This design was run with a modified .lib file in place of the original IHP SG13G2 PDK's. Gate delays, capacitances and power were changed (see the excerpt below), so these are not the results of the original IHP SG13G2. The PDK's .lef, .gds and wire RC files are unchanged.

===== src/rtl/noc_router_sync.sv =====
// 5-port mesh router: per-input FIFOs, XY routing, per-output round-robin, registered outputs.
// Optional statistics counters are compiled in with `define NOC_ROUTER_STATS_EN.
module noc_router_sync #(
  parameter int WIDTH  = 33,
  parameter int ADDR_W = 2,
  parameter int X_ADDR = 0,
  parameter int Y_ADDR = 0,
  parameter int DEPTH  = 4
) (
  input  logic                 clk,
  input  logic                 reset,
  input  logic [5*WIDTH-1:0]   in_data,
  input  logic [4:0]           in_valid,
  output logic [4:0]           in_ready,
  output logic [5*WIDTH-1:0]   out_data,
  output logic [4:0]           out_valid,
  input  logic [4:0]           out_ready,
  output logic [4:0]           drop_pulse
`ifdef NOC_ROUTER_STATS_EN
  ,
  output logic [5*16-1:0]      stat_flits,
  output logic [15:0]          stat_drops
`endif
);

  localparam int AW = $clog2(DEPTH);
  localparam logic [2:0] P_N  = 3'd0;
  localparam logic [2:0] P_E  = 3'd1;
  localparam logic [2:0] P_S  = 3'd2;
  localparam logic [2:0] P_W  = 3'd3;
  localparam logic [2:0] P_PE = 3'd4;
  localparam logic [ADDR_W-1:0] X_L = ADDR_W'(X_ADDR);
  localparam logic [ADDR_W-1:0] Y_L = ADDR_W'(Y_ADDR);

  logic [WIDTH-1:0] mem [5][DEPTH];
  logic [AW:0]      wr_ptr [5];
  logic [AW:0]      rd_ptr [5];
  logic [WIDTH-1:0] head [5];
  logic [2:0]       route [5];
  logic [4:0]       empty, full, push, pop, uturn;
  logic [4:0]       req [5];        // req[o][p]: input p wants output o
  logic [2:0]       last_grant [5];
  logic [2:0]       gnt_idx [5];
  logic [WIDTH-1:0] gnt_data [5];
  logic [4:0]       gnt, can_load;
  int               cand;

  function automatic logic [2:0] xy_route(input logic [WIDTH-1:0] f);
    logic [ADDR_W-1:0] dx, dy;
    dx = f[WIDTH-1 -: ADDR_W];
    dy = f[WIDTH-1-ADDR_W -: ADDR_W];
    if (dx > X_L)      return P_E;
    else if (dx < X_L) return P_W;
    else if (dy > Y_L) return P_N;
    else if (dy < Y_L) return P_S;
    else               return P_PE;
  endfunction

  // FIFO status and head routing; a head routing back out of its own side is a U-turn.
  always_comb begin
    for (int p = 0; p < 5; p++) begin
      empty[p] = (wr_ptr[p] == rd_ptr[p]);
      full[p]  = (wr_ptr[p][AW] != rd_ptr[p][AW]) &&
                 (wr_ptr[p][AW-1:0] == rd_ptr[p][AW-1:0]);
      head[p]  = mem[p][rd_ptr[p][AW-1:0]];
      route[p] = xy_route(head[p]);
      uturn[p] = !empty[p] && (p < 4) && (route[p] == 3'(p));
    end
  end

  assign in_ready = ~full;
  assign push     = in_valid & ~full;
  assign can_load = ~out_valid | out_ready;

  always_comb begin
    for (int o = 0; o < 5; o++) begin
      req[o] = '0;
      for (int p = 0; p < 5; p++)
        req[o][p] = !empty[p] && !uturn[p] && (route[p] == 3'(o));
    end
  end

  // Round-robin: the search begins one past the last granted input.
  always_comb begin
    gnt  = '0;
    cand = 0;
    for (int o = 0; o < 5; o++) begin
      gnt_idx[o]  = '0;
      gnt_data[o] = '0;
      for (int k = 0; k < 5; k++) begin
        cand = int'(last_grant[o]) + 1 + k;
        if (cand >= 5) cand = cand - 5;
        if (!gnt[o] && can_load[o] && req[o][cand]) begin
          gnt[o]      = 1'b1;
          gnt_idx[o]  = 3'(cand);
          gnt_data[o] = head[cand];
        end
      end
    end
  end

  always_comb begin
    pop = uturn;
    for (int o = 0; o < 5; o++)
      for (int p = 0; p < 5; p++)
        if (gnt[o] && gnt_idx[o] == 3'(p)) pop[p] = 1'b1;
  end

  // NOTE: FIFO storage has no reset; the pointers alone define which entries are live.
  always_ff @(posedge clk) begin
    for (int p = 0; p < 5; p++)
      if (push[p]) mem[p][wr_ptr[p][AW-1:0]] <= in_data[p*WIDTH +: WIDTH];
  end

  // NOTE: sequential state uses non-blocking assignments so all registers see pre-edge values.
  always_ff @(posedge clk or posedge reset) begin
    if (reset) begin
      for (int p = 0; p < 5; p++) begin
        wr_ptr[p] <= '0;
        rd_ptr[p] <= '0;
      end
    end else begin
      for (int p = 0; p < 5; p++) begin
        if (push[p]) wr_ptr[p] <= wr_ptr[p] + 1'b1;
        if (pop[p])  rd_ptr[p] <= rd_ptr[p] + 1'b1;
      end
    end
  end

  // last_grant resets to PE so the first search starts at port 0.
  always_ff @(posedge clk or posedge reset) begin
    if (reset) begin
      out_valid  <= '0;
      out_data   <= '0;
      drop_pulse <= '0;
      for (int o = 0; o < 5; o++) last_grant[o] <= P_PE;
    end else begin
      drop_pulse <= uturn;
      for (int o = 0; o < 5; o++) begin
        if (can_load[o]) begin
          out_valid[o] <= gnt[o];
          if (gnt[o]) begin
            out_data[o*WIDTH +: WIDTH] <= gnt_data[o];
            last_grant[o]              <= gnt_idx[o];
          end
        end
      end
    end
  end

`ifdef NOC_ROUTER_STATS_EN
  logic [15:0] flit_cnt [5];
  logic [15:0] drop_cnt;
  logic [2:0]  drop_n;
  logic [16:0] drop_sum;

  always_comb begin
    drop_n = '0;
    for (int p = 0; p < 5; p++) drop_n = drop_n + {2'b00, uturn[p]};
    drop_sum = {1'b0, drop_cnt} + 17'(drop_n);
    for (int o = 0; o < 5; o++) stat_flits[o*16 +: 16] = flit_cnt[o];
  end

  assign stat_drops = drop_cnt;

  always_ff @(posedge clk or posedge reset) begin
    if (reset) begin
      drop_cnt <= '0;
      for (int o = 0; o < 5; o++) flit_cnt[o] <= '0;
    end else begin
      drop_cnt <= drop_sum[16] ? 16'hFFFF : drop_sum[15:0];
      for (int o = 0; o < 5; o++)
        if (out_valid[o] && out_ready[o] && flit_cnt[o] != 16'hFFFF)
          flit_cnt[o] <= flit_cnt[o] + 16'd1;
    end
  end
`endif

endmodule

===== config.mk =====
export PLATFORM = ihp-sg13g2
export DESIGN_NAME = noc_router_sync
export DESIGN_NICKNAME = d
export VERILOG_FILES = /design/src/rtl/noc_router_sync.sv
export SDC_FILE = /design/constraint.sdc
export NUM_CORES = 2
export LEC_CHECK = 0
export ABC_CLOCK_PERIOD_IN_PS = 4200
export BUFFER_PORTS_ARGS = -buffer_cell sg13g2_buf_2
export CORE_ASPECT_RATIO = 0.8
export CORE_MARGIN = 20
export CORE_UTILIZATION = 45
export DETAILED_ROUTE_END_ITERATION = 8
export LIB_FILES = /design/modified/sg13g2_stdcell_typ_1p20V_25C.lib
export PLACE_DENSITY_LB_ADDON = 0.25
export SETUP_SLACK_MARGIN = 0.5
export SYNTH_ARGS = -nofsm -noshare
export SYNTH_HDL_FRONTEND = slang
export SYNTH_SLANG_ARGS = --single-unit

===== constraint.sdc =====
create_clock -name clk -period 4.2 [get_ports clk]
set_input_delay 0.21 -clock clk [delete_from_list [all_inputs] [get_ports clk]]
set_output_delay 0.21 -clock clk [all_outputs]
set_load 0.02 [all_outputs]

===== ihp-sg13g2_excerpts/config.mk =====
# From ihp-sg13g2/config.mk (excerpt)
# The design's config.mk overrides what is set with ?=.
export DONT_USE_CELLS += \
sg13g2_lgcp_1 \
sg13g2_sighold \
sg13g2_slgcp_1 \
sg13g2_dfrbp_2
export IO_PLACER_V ?= Metal2
export IO_PLACER_H ?= Metal3
export CORE_MARGIN ?= 17.5
export PLACE_DENSITY ?= 0.65
export MIN_ROUTING_LAYER    ?= Metal2
export MAX_ROUTING_LAYER    ?= Metal5

===== ihp-sg13g2_excerpts/tech.lef =====
# From ihp-sg13g2/lef/sg13g2_tech.lef (excerpt)
LAYER Metal1
  TYPE ROUTING ;
  DIRECTION HORIZONTAL ;
  PITCH 0.42 ;
  WIDTH 0.16 ;
END Metal1
LAYER Metal2
  TYPE ROUTING ;
  DIRECTION VERTICAL ;
  PITCH 0.48 ;
  WIDTH 0.20 ;
END Metal2
LAYER Metal3
  TYPE ROUTING ;
  DIRECTION HORIZONTAL ;
  PITCH 0.42 ;
  WIDTH 0.20 ;
END Metal3
LAYER Metal4
  TYPE ROUTING ;
  DIRECTION VERTICAL ;
  PITCH 0.48 ;
  WIDTH 0.20 ;
END Metal4
LAYER Metal5
  TYPE ROUTING ;
  DIRECTION HORIZONTAL ;
  PITCH 0.42 ;
  WIDTH 0.20 ;
END Metal5
# From ihp-sg13g2/lef/sg13g2_stdcell.lef (excerpt)
SITE CoreSite
  CLASS CORE ;
  SIZE 0.48 BY 3.78 ;
END CoreSite

===== ihp-sg13g2_excerpts/setRC.tcl =====
# From ihp-sg13g2/setRC.tcl (excerpt)
# Resistance in kohm and capacitance in pF, per um of wire. Final timing uses extracted values instead.
set_layer_rc -layer Metal2 -resistance 2.53519E-03 -capacitance 1.69121E-04
set_layer_rc -layer Metal3 -resistance 1.54329E-03 -capacitance 1.82832E-04
set_layer_rc -layer Metal4 -resistance 6.31424E-04 -capacitance 1.66454E-04
set_layer_rc -layer Metal5 -resistance 6.84051E-04 -capacitance 8.57431E-05
set_wire_rc -signal -resistance 2.07259E-03 -capacitance 1.73072E-04
set_wire_rc -clock -resistance 2.48603E-03 -capacitance 1.44812E-04

===== ihp-sg13g2_excerpts/modified/cells.lib =====
/* modified .lib (not the original values) */
/* Excerpt of the modified library that the flow read. Cells: for some kinds of gate, the type with
   the most instances after synthesis. It also covers part of the worst setup path after synthesis.
   Delay tables are given for some arcs of that path, cut to the rows and columns near its slews and
   loads. Of an arc's conditions, only those that set its delay on the path are kept. The other
   tables are samples, cut to their first index points. Everything else is left out. */
/* /design/modified/sg13g2_stdcell_typ_1p20V_25C.lib (modified) */
library (sg13g2_stdcell_typ_1p20V_25C) {
  delay_model : table_lookup;
  capacitive_load_unit (1,pf);
  leakage_power_unit : "1pW";
  time_unit : "1ns";
  voltage_unit : "1V";
  nom_voltage : 1.2;
  power_lut_template (POWER_7x7ds1) {
    variable_1 : input_transition_time;
    variable_2 : total_output_net_capacitance;
  }
  lu_table_template (TIMING_DELAY_7x7ds1) {
    variable_1 : input_net_transition;
    variable_2 : total_output_net_capacitance;
  }
  power_lut_template (passive_POWER_7x1ds1) {
    variable_1 : input_transition_time;
  }
  cell (sg13g2_a221oi_1) {
    area : 14.5152;
    pin (Y) {
      direction : "output";
      function : "!((A1*A2)+(B1*B2)+C1)";
      max_capacitance : 0.3;
      timing () {
        related_pin : "A1";
        timing_sense : negative_unate;
        timing_type : combinational;
        when : "(A2 * !B1 * !B2 * !C1)";
        cell_fall (TIMING_DELAY_7x7ds1) {
          index_1 ("0.0186, 0.0966");
          index_2 ("0.001, 0.0234, 0.039");
          values ( \
            "0.0538768, 0.158971, 0.22779", \
            "0.0918022, 0.203199, 0.272192" \
          );
        }
      }
    }
    pin (A1) {
      direction : "input";
      capacitance : 0.00284789;
      rise_capacitance : 0.0028236;
      fall_capacitance : 0.00287218;
    }
    pin (A2) {
      direction : "input";
      capacitance : 0.00288237;
      rise_capacitance : 0.00292873;
      fall_capacitance : 0.00283602;
    }
    pin (B1) {
      direction : "input";
      capacitance : 0.00280755;
      rise_capacitance : 0.00279956;
      fall_capacitance : 0.00281554;
    }
    pin (B2) {
      direction : "input";
      capacitance : 0.00289977;
      rise_capacitance : 0.00296184;
      fall_capacitance : 0.0028377;
    }
    pin (C1) {
      direction : "input";
      capacitance : 0.00274166;
      rise_capacitance : 0.00281604;
      fall_capacitance : 0.00266729;
    }
  }
  cell (sg13g2_a22oi_1) {
    area : 10.8486;
    cell_leakage_power : 222.184;
    pin (Y) {
      direction : "output";
      function : "!((A1*A2)+(B1*B2))";
      max_capacitance : 0.3;
    }
    pin (A1) {
      direction : "input";
      capacitance : 0.00297947;
      rise_capacitance : 0.00295735;
      fall_capacitance : 0.00300158;
    }
    pin (A2) {
      direction : "input";
      capacitance : 0.00297186;
      rise_capacitance : 0.00302118;
      fall_capacitance : 0.00292256;
    }
    pin (B1) {
      direction : "input";
      capacitance : 0.00291636;
      rise_capacitance : 0.00304805;
      fall_capacitance : 0.00278467;
    }
    pin (B2) {
      direction : "input";
      capacitance : 0.00289477;
      rise_capacitance : 0.00295564;
      fall_capacitance : 0.00283392;
    }
  }
  cell (sg13g2_and2_1) {
    area : 9.072;
    cell_leakage_power : 127.977;
    pin (X) {
      direction : "output";
      function : "(A*B)";
      max_capacitance : 0.3;
      timing () {
        related_pin : "B";
        timing_sense : positive_unate;
        timing_type : combinational;
        cell_rise (TIMING_DELAY_7x7ds1) {
          index_1 ("0.0966, 0.174");
          index_2 ("0.001, 0.0234");
          values ( \
            "0.122138, 0.205697", \
            "0.147432, 0.232428" \
          );
        }
      }
    }
    pin (A) {
      direction : "input";
      capacitance : 0.00241543;
      rise_capacitance : 0.00241715;
      fall_capacitance : 0.0024137;
    }
    pin (B) {
      direction : "input";
      capacitance : 0.00240931;
      rise_capacitance : 0.00246002;
      fall_capacitance : 0.0023586;
    }
  }
  cell (sg13g2_buf_1) {
    area : 7.2576;
    cell_leakage_power : 98.1821;
    pin (X) {
      direction : "output";
      function : "A";
      max_capacitance : 0.3;
      timing () {
        related_pin : "A";
        timing_sense : positive_unate;
        timing_type : combinational;
        cell_fall (TIMING_DELAY_7x7ds1) {
          index_1 ("0.0186, 0.0966");
          index_2 ("0.001, 0.0234");
          values ( \
            "0.0447936, 0.0917073", \
            "0.0726591, 0.120816" \
          );
        }
      }
      internal_power () {
        related_pin : "A";
        rise_power (POWER_7x7ds1) {
          index_1 ("0.0186, 0.0966, 0.174");
          index_2 ("0.001, 0.0234, 0.039");
          values ( \
            "0.00640015, 0.00685935, 0.00684756", \
            "0.00609622, 0.0064726, 0.00655862", \
            "0.00613876, 0.00641488, 0.00642453" \
          );
        }
      }
    }
    pin (A) {
      direction : "input";
      capacitance : 0.00230866;
      rise_capacitance : 0.00233858;
      fall_capacitance : 0.00227873;
    }
  }
  cell (sg13g2_dfrbpq_1) {
    area : 48.9888;
    cell_leakage_power : 413.518;
    pin (Q) {
      direction : "output";
      function : "IQ";
      max_capacitance : 0.3;
      timing () {
        related_pin : "CLK";
        timing_sense : non_unate;
        timing_type : rising_edge;
        cell_rise (TIMING_DELAY_7x7ds1) {
          index_1 ("0.0186, 0.0966");
          index_2 ("0.001, 0.0234");
          values ( \
            "0.203206, 0.288023", \
            "0.252048, 0.337613" \
          );
        }
      }
    }
    pin (CLK) {
      direction : "input";
      capacitance : 0.00285277;
      rise_capacitance : 0.00305843;
      fall_capacitance : 0.00261283;
      internal_power () {
        rise_power (passive_POWER_7x1ds1) {
          index_1 ("0.0186, 0.0966");
          values ( \
            "0.0192214, 0.0185493" \
          );
        }
      }
    }
    pin (D) {
      direction : "input";
      capacitance : 0.00146221;
      rise_capacitance : 0.00145182;
      fall_capacitance : 0.00147261;
    }
    pin (RESET_B) {
      direction : "input";
      capacitance : 0.00523926;
      rise_capacitance : 0.00524949;
      fall_capacitance : 0.00523073;
    }
    ff (IQ,IQN) {
      clear : "RESET_B'";
      clocked_on : "CLK";
      next_state : "D";
    }
  }
  cell (sg13g2_inv_1) {
    area : 5.4432;
    cell_leakage_power : 61.7431;
    pin (Y) {
      direction : "output";
      function : "!(A)";
      max_capacitance : 0.3;
      timing () {
        related_pin : "A";
        timing_sense : negative_unate;
        timing_type : combinational;
        cell_rise (TIMING_DELAY_7x7ds1) {
          index_1 ("0.0186, 0.0966, 0.174");
          index_2 ("0.001, 0.0234, 0.039");
          values ( \
            "0.0267341, 0.110366, 0.166578", \
            "0.0517834, 0.165593, 0.224045", \
            "0.0642971, 0.209339, 0.274608" \
          );
        }
      }
    }
    pin (A) {
      direction : "input";
      capacitance : 0.00372769;
      rise_capacitance : 0.00379496;
      fall_capacitance : 0.00366042;
    }
  }
  cell (sg13g2_mux2_1) {
    area : 18.144;
    cell_leakage_power : 312.851;
    pin (X) {
      direction : "output";
      function : "(!S*A0)+(S*A1)";
      max_capacitance : 0.3;
      internal_power () {
        related_pin : "S";
        rise_power (POWER_7x7ds1) {
          index_1 ("0.0186, 0.0966, 0.174");
          index_2 ("0.001, 0.0234, 0.039");
          values ( \
            "0.0103475, 0.0107814, 0.0108128", \
            "0.0102434, 0.0106553, 0.0107218", \
            "0.0102078, 0.010539, 0.0106092" \
          );
        }
      }
    }
    pin (A0) {
      direction : "input";
      capacitance : 0.00364252;
      rise_capacitance : 0.00369814;
      fall_capacitance : 0.00358688;
    }
    pin (A1) {
      direction : "input";
      capacitance : 0.00377884;
      rise_capacitance : 0.00383424;
      fall_capacitance : 0.00372344;
    }
    pin (S) {
      direction : "input";
      capacitance : 0.00661591;
      rise_capacitance : 0.00667653;
      fall_capacitance : 0.00655528;
    }
  }
  cell (sg13g2_mux4_1) {
    area : 38.1024;
    pin (X) {
      direction : "output";
      function : "(A0*(!S0*!S1))+(A1*(S0*!S1))+(A2*(!S0*S1))+(A3*(S0*S1))";
      max_capacitance : 0.3;
      timing () {
        related_pin : "S0";
        timing_sense : negative_unate;
        timing_type : combinational;
        when : "(A2 * !A3 * S1)";
        cell_fall (TIMING_DELAY_7x7ds1) {
          index_1 ("0.0186, 0.0966");
          index_2 ("0.001, 0.0234, 0.039");
          values ( \
            "0.169506, 0.239928, 0.274924", \
            "0.203952, 0.274251, 0.309342" \
          );
        }
      }
    }
    pin (A0) {
      direction : "input";
      capacitance : 0.00364494;
      rise_capacitance : 0.0037019;
      fall_capacitance : 0.00358799;
    }
    pin (A1) {
      direction : "input";
      capacitance : 0.00361526;
      rise_capacitance : 0.00366872;
      fall_capacitance : 0.00356181;
    }
    pin (A2) {
      direction : "input";
      capacitance : 0.00364318;
      rise_capacitance : 0.00369787;
      fall_capacitance : 0.00358848;
    }
    pin (A3) {
      direction : "input";
      capacitance : 0.00372408;
      rise_capacitance : 0.00377724;
      fall_capacitance : 0.00367091;
    }
    pin (S0) {
      direction : "input";
      capacitance : 0.0108059;
      rise_capacitance : 0.0128782;
      fall_capacitance : 0.00873364;
    }
    pin (S1) {
      direction : "input";
      capacitance : 0.00657365;
      rise_capacitance : 0.00664602;
      fall_capacitance : 0.00650127;
    }
  }
  cell (sg13g2_nand2_1) {
    area : 7.2576;
    cell_leakage_power : 69.0588;
    pin (Y) {
      direction : "output";
      function : "!(A*B)";
      max_capacitance : 0.3;
    }
    pin (A) {
      direction : "input";
      capacitance : 0.00294365;
      rise_capacitance : 0.00298619;
      fall_capacitance : 0.0029011;
    }
    pin (B) {
      direction : "input";
      capacitance : 0.00303768;
      rise_capacitance : 0.00315795;
      fall_capacitance : 0.0029174;
    }
  }
  cell (sg13g2_nand3b_1) {
    area : 12.7008;
    pin (Y) {
      direction : "output";
      function : "!(!A_N*B*C)";
      max_capacitance : 0.3;
      timing () {
        related_pin : "A_N";
        timing_sense : positive_unate;
        timing_type : combinational;
        cell_rise (TIMING_DELAY_7x7ds1) {
          index_1 ("0.174, 0.3294");
          index_2 ("0.001, 0.0234");
          values ( \
            "0.115062, 0.184012", \
            "0.146796, 0.217395" \
          );
        }
      }
    }
    pin (A_N) {
      direction : "input";
      capacitance : 0.00226701;
      rise_capacitance : 0.00229757;
      fall_capacitance : 0.00223644;
    }
    pin (B) {
      direction : "input";
      capacitance : 0.00303255;
      rise_capacitance : 0.00314037;
      fall_capacitance : 0.00292473;
    }
    pin (C) {
      direction : "input";
      capacitance : 0.00304964;
      rise_capacitance : 0.00317337;
      fall_capacitance : 0.0029259;
    }
  }
  cell (sg13g2_nor2_1) {
    area : 7.2576;
    cell_leakage_power : 130.19;
    pin (Y) {
      direction : "output";
      function : "!(A+B)";
      max_capacitance : 0.3;
    }
    pin (A) {
      direction : "input";
      capacitance : 0.00352719;
      rise_capacitance : 0.00349413;
      fall_capacitance : 0.00356025;
    }
    pin (B) {
      direction : "input";
      capacitance : 0.00338611;
      rise_capacitance : 0.00347161;
      fall_capacitance : 0.00330059;
    }
  }
  cell (sg13g2_nor4_2) {
    area : 21.7728;
    pin (Y) {
      direction : "output";
      function : "!(A+B+C+D)";
      max_capacitance : 0.6;
      timing () {
        related_pin : "B";
        timing_sense : negative_unate;
        timing_type : combinational;
        cell_rise (TIMING_DELAY_7x7ds1) {
          index_1 ("0.0186, 0.0966");
          index_2 ("0.001, 0.0468");
          values ( \
            "0.0851216, 0.304967", \
            "0.105418, 0.326326" \
          );
        }
      }
    }
    pin (A) {
      direction : "input";
      capacitance : 0.0066803;
      rise_capacitance : 0.00660313;
      fall_capacitance : 0.00675746;
    }
    pin (B) {
      direction : "input";
      capacitance : 0.00663191;
      rise_capacitance : 0.00661178;
      fall_capacitance : 0.00665202;
    }
    pin (C) {
      direction : "input";
      capacitance : 0.00657959;
      rise_capacitance : 0.00661217;
      fall_capacitance : 0.00654701;
    }
    pin (D) {
      direction : "input";
      capacitance : 0.00641941;
      rise_capacitance : 0.00663367;
      fall_capacitance : 0.00620514;
    }
  }
  cell (sg13g2_o21ai_1) {
    area : 9.072;
    cell_leakage_power : 94.98;
    pin (Y) {
      direction : "output";
      function : "!((A1+A2)*B1)";
      max_capacitance : 0.3;
      timing () {
        related_pin : "A1";
        timing_sense : negative_unate;
        timing_type : combinational;
        cell_rise (TIMING_DELAY_7x7ds1) {
          index_1 ("0.0186, 0.0966");
          index_2 ("0.001, 0.0234, 0.039");
          values ( \
            "0.0741941, 0.248226, 0.367392", \
            "0.105837, 0.284196, 0.403676" \
          );
        }
      }
    }
    pin (A1) {
      direction : "input";
      capacitance : 0.00384357;
      rise_capacitance : 0.00394917;
      fall_capacitance : 0.00373797;
    }
    pin (A2) {
      direction : "input";
      capacitance : 0.00380828;
      rise_capacitance : 0.0040214;
      fall_capacitance : 0.00359517;
    }
    pin (B1) {
      direction : "input";
      capacitance : 0.00365898;
      rise_capacitance : 0.00376157;
      fall_capacitance : 0.00355639;
    }
  }
  cell (sg13g2_or2_1) {
    area : 9.072;
    cell_leakage_power : 101.108;
    pin (X) {
      direction : "output";
      function : "(A+B)";
      max_capacitance : 0.3;
    }
    pin (A) {
      direction : "input";
      capacitance : 0.0021725;
      rise_capacitance : 0.00216418;
      fall_capacitance : 0.00218081;
    }
    pin (B) {
      direction : "input";
      capacitance : 0.00202147;
      rise_capacitance : 0.00206708;
      fall_capacitance : 0.00197584;
    }
  }
  cell (sg13g2_or3_1) {
    area : 12.7008;
    pin (X) {
      direction : "output";
      function : "(A+B+C)";
      max_capacitance : 0.3;
      timing () {
        related_pin : "C";
        timing_sense : positive_unate;
        timing_type : combinational;
        cell_fall (TIMING_DELAY_7x7ds1) {
          index_1 ("0.0966, 0.174, 0.3294");
          index_2 ("0.001, 0.0234");
          values ( \
            "0.131414, 0.201509", \
            "0.152859, 0.22417", \
            "0.185429, 0.258781" \
          );
        }
      }
    }
    pin (A) {
      direction : "input";
      capacitance : 0.00228292;
      rise_capacitance : 0.00229223;
      fall_capacitance : 0.00227362;
    }
    pin (B) {
      direction : "input";
      capacitance : 0.00222431;
      rise_capacitance : 0.00225665;
      fall_capacitance : 0.00219197;
    }
    pin (C) {
      direction : "input";
      capacitance : 0.00211471;
      rise_capacitance : 0.00219946;
      fall_capacitance : 0.00202997;
    }
  }
  cell (sg13g2_tiehi) {
    area : 7.2576;
    cell_leakage_power : 72.5826;
    pin (L_HI) {
      direction : "output";
      function : "1";
    }
  }
  cell (sg13g2_xnor2_1) {
    area : 14.5152;
    cell_leakage_power : 259.04;
    pin (Y) {
      direction : "output";
      function : "!(A^B)";
      max_capacitance : 0.3;
      timing () {
        related_pin : "B";
        timing_sense : positive_unate;
        timing_type : combinational;
        when : "A";
        cell_rise (TIMING_DELAY_7x7ds1) {
          index_1 ("0.0186, 0.0966");
          index_2 ("0.001, 0.0234");
          values ( \
            "0.077602, 0.153781", \
            "0.114377, 0.192275" \
          );
        }
      }
    }
    pin (A) {
      direction : "input";
      capacitance : 0.00562179;
      rise_capacitance : 0.00565498;
      fall_capacitance : 0.0055886;
    }
    pin (B) {
      direction : "input";
      capacitance : 0.00508831;
      rise_capacitance : 0.00510961;
      fall_capacitance : 0.00506701;
    }
  }
}

# results with the modified .lib
---- The excerpt's cells in the synthesized netlist ----
instances and area
  cell type                      count  total area (µm²)
  buf_1                          1021   7410.0
  mux2_1                         988    17926.3
  dfrbpq_1                       797    39044.1
  o21ai_1                        596    5406.9
  nand2_1                        500    3628.8
  a22oi_1                        411    4458.8
  mux4_1                         371    14136.0
  nor2_1                         368    2670.8
  and2_1                         152    1378.9
  inv_1                          103    560.6
  a221oi_1                       85     1233.8
  or2_1                          44     399.2
  xnor2_1                        35     508.0
  nand3b_1                       12     152.4
  or3_1                          8      101.6
  nor4_2                         6      130.6
  tiehi                          1      7.3
  types not in the excerpt (20)  994    10193.3
  all cells                      6492   109347.4

---- Slew, load and delay along the worst setup path after synthesis ----
Ideal clock, no wire load.
launch
  kind .................................... reg-to-reg
  launch clock arrival .................... 0.0000 ns
arc by arc
  cell type  pins      transitions   slew at the input (ns)  fanout  load (pF)  arc delay (ns)
  dfrbpq_1   CLK to Q  rise to rise  0.0000                  1       0.0089     0.2214
  buf_8      A to X    rise to rise  0.0616                  3       0.0434     0.0795
  buf_16     A to X    rise to rise  0.0311                  10      0.0907     0.0679
  mux4_1     S0 to X   rise to fall  0.0312                  1       0.0026     0.1802
  buf_2      A to X    fall to fall  0.0325                  8       0.0300     0.0907
  nor4_2     B to Y    fall to rise  0.0493                  3       0.0088     0.1306
  and2_1     B to X    rise to rise  0.1103                  1       0.0039     0.1376
  buf_4      A to X    rise to rise  0.0385                  4       0.0122     0.0771
  a221oi_1   A1 to Y   rise to fall  0.0260                  1       0.0026     0.0652
  buf_2      A to X    fall to fall  0.0793                  6       0.0170     0.0945
  and3_1     B to X    fall to fall  0.0345                  1       0.0026     0.0928
  buf_2      A to X    fall to fall  0.0259                  5       0.0145     0.0702
  nand2_1    B to Y    fall to rise  0.0302                  1       0.0039     0.0410
  buf_4      A to X    rise to rise  0.0332                  8       0.0253     0.0838
  a221oi_1   A2 to Y   rise to fall  0.0363                  3       0.0075     0.0965
  or3_1      C to X    fall to fall  0.1071                  1       0.0023     0.1383
  buf_1      A to X    fall to fall  0.0307                  3       0.0077     0.0632
  a221oi_1   A2 to Y   fall to rise  0.0290                  3       0.0097     0.2105
  nand3b_1   A_N to Y  rise to rise  0.1992                  1       0.0051     0.1329
  xnor2_1    B to Y    rise to rise  0.0783                  1       0.0014     0.1073
end of the path
  data arrival time ....................... 2.1811 ns
  required time ........................... 4.0304 ns
  slack ................................... 1.8494 ns

# results with the modified .lib
==> results_dict.tcl <==
set metrics [dict create \
    critPathCapture "rd_ptr[10]" \
    cp_top_family "simple AND/OR/NAND/NOR gates" \
    min_period_over_period 0.844 \
    path_depth 12 \
    fmax_mhz 282 \
    ys_ff_latch 797 \
    clockRootBuffer "buf_16" \
    crit_type "reg2reg" \
    die_h_um 481 \
    setup_slack_ns 0.657 \
    setup_viol 0 \
    dp_hpwl_mm 258 \
    cpMostUsedCell "nor4_1" \
    nets 7816 \
    routed-via-count 55300 \
    initialDrtViolationCount 5112 \
    grt_setup_unrepaired "false" \
    num_rows 115 \
    grt_pass1_vias 53900 \
    synth_comb_area_leader "multiplexers" \
    critPathRequiredTime_ns 4.35 \
    die_area_um2 284000 \
    critPathSlowestCell "dfrbpq_1" \
    port_buffers 277 \
    seq_area_frac_synth 0.357 \
    r2r_slack_ns 0.66 \
    gp_congestion 0.623 \
    grt_pass1_wl_mm 448 \
    start_util 0.457 \
    relSlewSlack 0.641 \
    hold_viol 0 \
    antenna_cells 0 \
    clock_path_buffers 3 \
    cts_sinks 797 \
    finalClockSkew_ns 0.0287 \
    htreeDepth 4 \
    fin_util 0.517 \
    layout-drive-gt1-share 0.0591 \
    syn_to_final_growth_pct 13.2 \
    status "finished with violations" \
    synth-simple-area-share 0.115 \
    synth_xor_area_frac 0.00704 \
    crit_chain "mux4_1, nor2_1, buf_1, nand4_1, a21oi_1, nor4_1, nor4_1, a22oi_1, and4_1, a221oi_1, nand2b_1, xnor2_1" \
    cts_tree "built" \
    vias_per_cell 7.22 \
    setup_tns_ns 0 \
    cts_buffers 117 \
    dieWidth_um 591 \
    core-area_um2 239000 \
    crit_fanout 8 \
    postRouteAntennaNets 0 \
    synth_area_um2 109000 \
    wire_per_inst_um 41.3 \
    worstSetupStartpoint "rd_ptr[0]" \
    drt-total-wl_mm 316 \
    grt_usage 0.138 \
    reg2reg_depth 12 \
    synth_compound_area_frac 0.139 \
    holdCritPathClass "in2reg" \
    synthMuxAreaShare 0.293 \
    taps 0 \
    r2r-start "rd_ptr[0]" \
    drv_fanout 1 \
    slew_violations 0 \
    r2r-end "rd_ptr[10]" \
    max_slew.worst_pin.slew_ns 0.900 \
    drt_pre_antenna_iters 5 \
    syn_area_per_cell_um2 16.8 \
    grt_max_degree 17 \
    drv_cap 0 \
    overflow 0 \
    period_needed_ns 3.54 \
    drcViolationCount 0 \
    clk_latency_ns 0.34 \
    clk_pin_slew_worst_paths_ns 0.02 \
    ioPinCount 357 \
    syn_inst 6492 \
    arrival_ns 3.69 \
    ys_warn_count 2 \
    worst_setup_path_start_kind "flip-flop" \
    antenna_found_initial 1 \
    netlist-cell-type-count 37 \
    cp_num_buf_inv 1 \
    max_stage_delay_ns 0.51 \
    synth_flop_cell "dfrbpq_1" \
    endpoint_kind "flip-flop" \
    violations "fanout limit" \
    pre_cts_ws_ns 0.534 \
]
-- logic make-up after synthesis --
kind of cell              Yosys count
other                               2
and+or+nand+nor                  1509
xor gates and xnor gates           53
buffers and inverters            1249
DFF                               797
muxes                            1359
AOI/OAI and AO/OA                1523
-- Yosys cell counts, types with 2 or more instances --
library cell,n,area [µm²]
nor4_2,6,131
nand2_1,500,3630
buf_1,1021,7410
o21ai_1,596,5410
or2_1,44,399
inv_1,103,561
mux2_1,988,17900
nand2b_1,67,608
xor2_1,18,261
buf_2,76,689
a21oi_1,377,3420
buf_8,23,543
and3_1,5,63.5
nor4_1,51,555
a21o_1,53,673
xnor2_1,35,508
nor3_1,82,744
nand3b_1,12,152
nand4_1,48,523
and4_1,9,131
a22oi_1,411,4460
and2_1,152,1380
mux4_1,371,14100
dfrbpq_1,797,39000
buf_4,23,334
or3_1,8,102
buf_16,2,90.7
nand3_1,103,934
nor2_1,368,2670
nor2b_1,34,308
a221oi_1,85,1230
or4_1,19,276
-- sequential cells by signal, indices dropped and copies added (netlist names) --
signal and cells:
wr_ptr 15, drop_pulse 2, rd_ptr 15, last_grant 9, mem 660, out_data 93
out_valid 3
-- how the worst min path moves through the flow --
stage            startpoint           end  slack (ns)  cells after the start
6_report        in_data[86]   mem[0][350]        0.09                      2
2_1_floorplan    rd_ptr[14]    rd_ptr[14]        0.34                      1
3_3_place_gp   out_data[11]  out_data[11]        0.35                      2
5_1_grt         in_data[73]   mem[0][337]       0.001                      2
4_1_cts        in_data[127]   mem[0][523]      0.0006                      2
3_5_place_dp   out_data[13]  out_data[13]        0.35                      2
-- worst reg2reg max path, stage by stage (launching register included) --
cell and delay (ns):
dfrbpq_1 0.51, mux4_1 0.44, nor2_1 0.33, buf_1 0.20
nand4_1 0.26, a21oi_1 0.21, nor4_1 0.13, nor4_1 0.34
a22oi_1 0.16, and4_1 0.16, a221oi_1 0.36, nand2b_1 0.17
xnor2_1 0.11
-- routing by layer --
metal / part of all wire / vias to the layer above / global-route usage / wire [µm]
Metal2: 0.42 / 25800 / 0.297 / 133000
Metal5: 0.021 / - / 0.00814 / 6800
Metal4: 0.082 / 244 / 0.0103 / 26000
Metal3: 0.48 / 3372 / 0.241 / 150000
Metal1: - / 25800 / - / -
-- layout make-up --
cell class / instances / area [µm²]
flip-flops and latches: 797 / 39000
repair buffers: 1438 / 12300
inverters: 104 / 570
clock buffers: 130 / 5880
fillers: 13200 / 116000
multi-input cells: 4444 / 60700
tie cells: 737 / 5350
-- cell usage in the layout, fill, tap and decap left out, types with 5 or more instances in the layout --
master | synthesis | final
nand3_1 | 103 | 103
dlygate4sd3_1 | 0 | 141
nand4_1 | 48 | 48
nor2_1 | 368 | 368
nand2b_1 | 67 | 67
tielo | 1 | 77
dfrbpq_1 | 797 | 797
nor4_2 | 6 | 6
nand2_1 | 500 | 500
a221oi_1 | 85 | 85
and2_1 | 152 | 152
or2_1 | 44 | 44
and4_1 | 9 | 9
o21ai_1 | 596 | 596
tiehi | 1 | 660
and3_1 | 5 | 5
or3_1 | 8 | 8
mux2_1 | 988 | 988
buf_16 | 2 | 129
buf_2 | 76 | 307
nor3_1 | 82 | 82
buf_4 | 23 | 5
nor2b_1 | 34 | 34
nand3b_1 | 12 | 12
xor2_1 | 18 | 18
a22oi_1 | 411 | 411
nor4_1 | 51 | 51
or4_1 | 19 | 19
a21oi_1 | 377 | 377
inv_1 | 103 | 102
xnor2_1 | 35 | 35
buf_1 | 1021 | 985
a21o_1 | 53 | 53
mux4_1 | 371 | 371
-- through the flow --
step                      area, µm²  hold slack, ns  instances
after CTS                    124000        0.000602       7640
final                        124000          0.0936       7650
after floorplan              115000           0.344       7227
after detailed placement     116000           0.347       7375
after global placement       116000           0.346       7375
after global routing         124000         0.00116       7650
-- repair_timing --
item / in CTS / in global routing
setup buffers: 2 / 2
pin swaps: 1 / 1
hold buffers: 133 / 8
gates resized for setup: 0 / 0
setup endpoints to repair: 2 / 3
endpoints found under the hold margin: 482 / 17
Power is left out: the tool's default activity adds up to more than one toggle a clock period on the data nets, which glitch-free logic cannot reach.
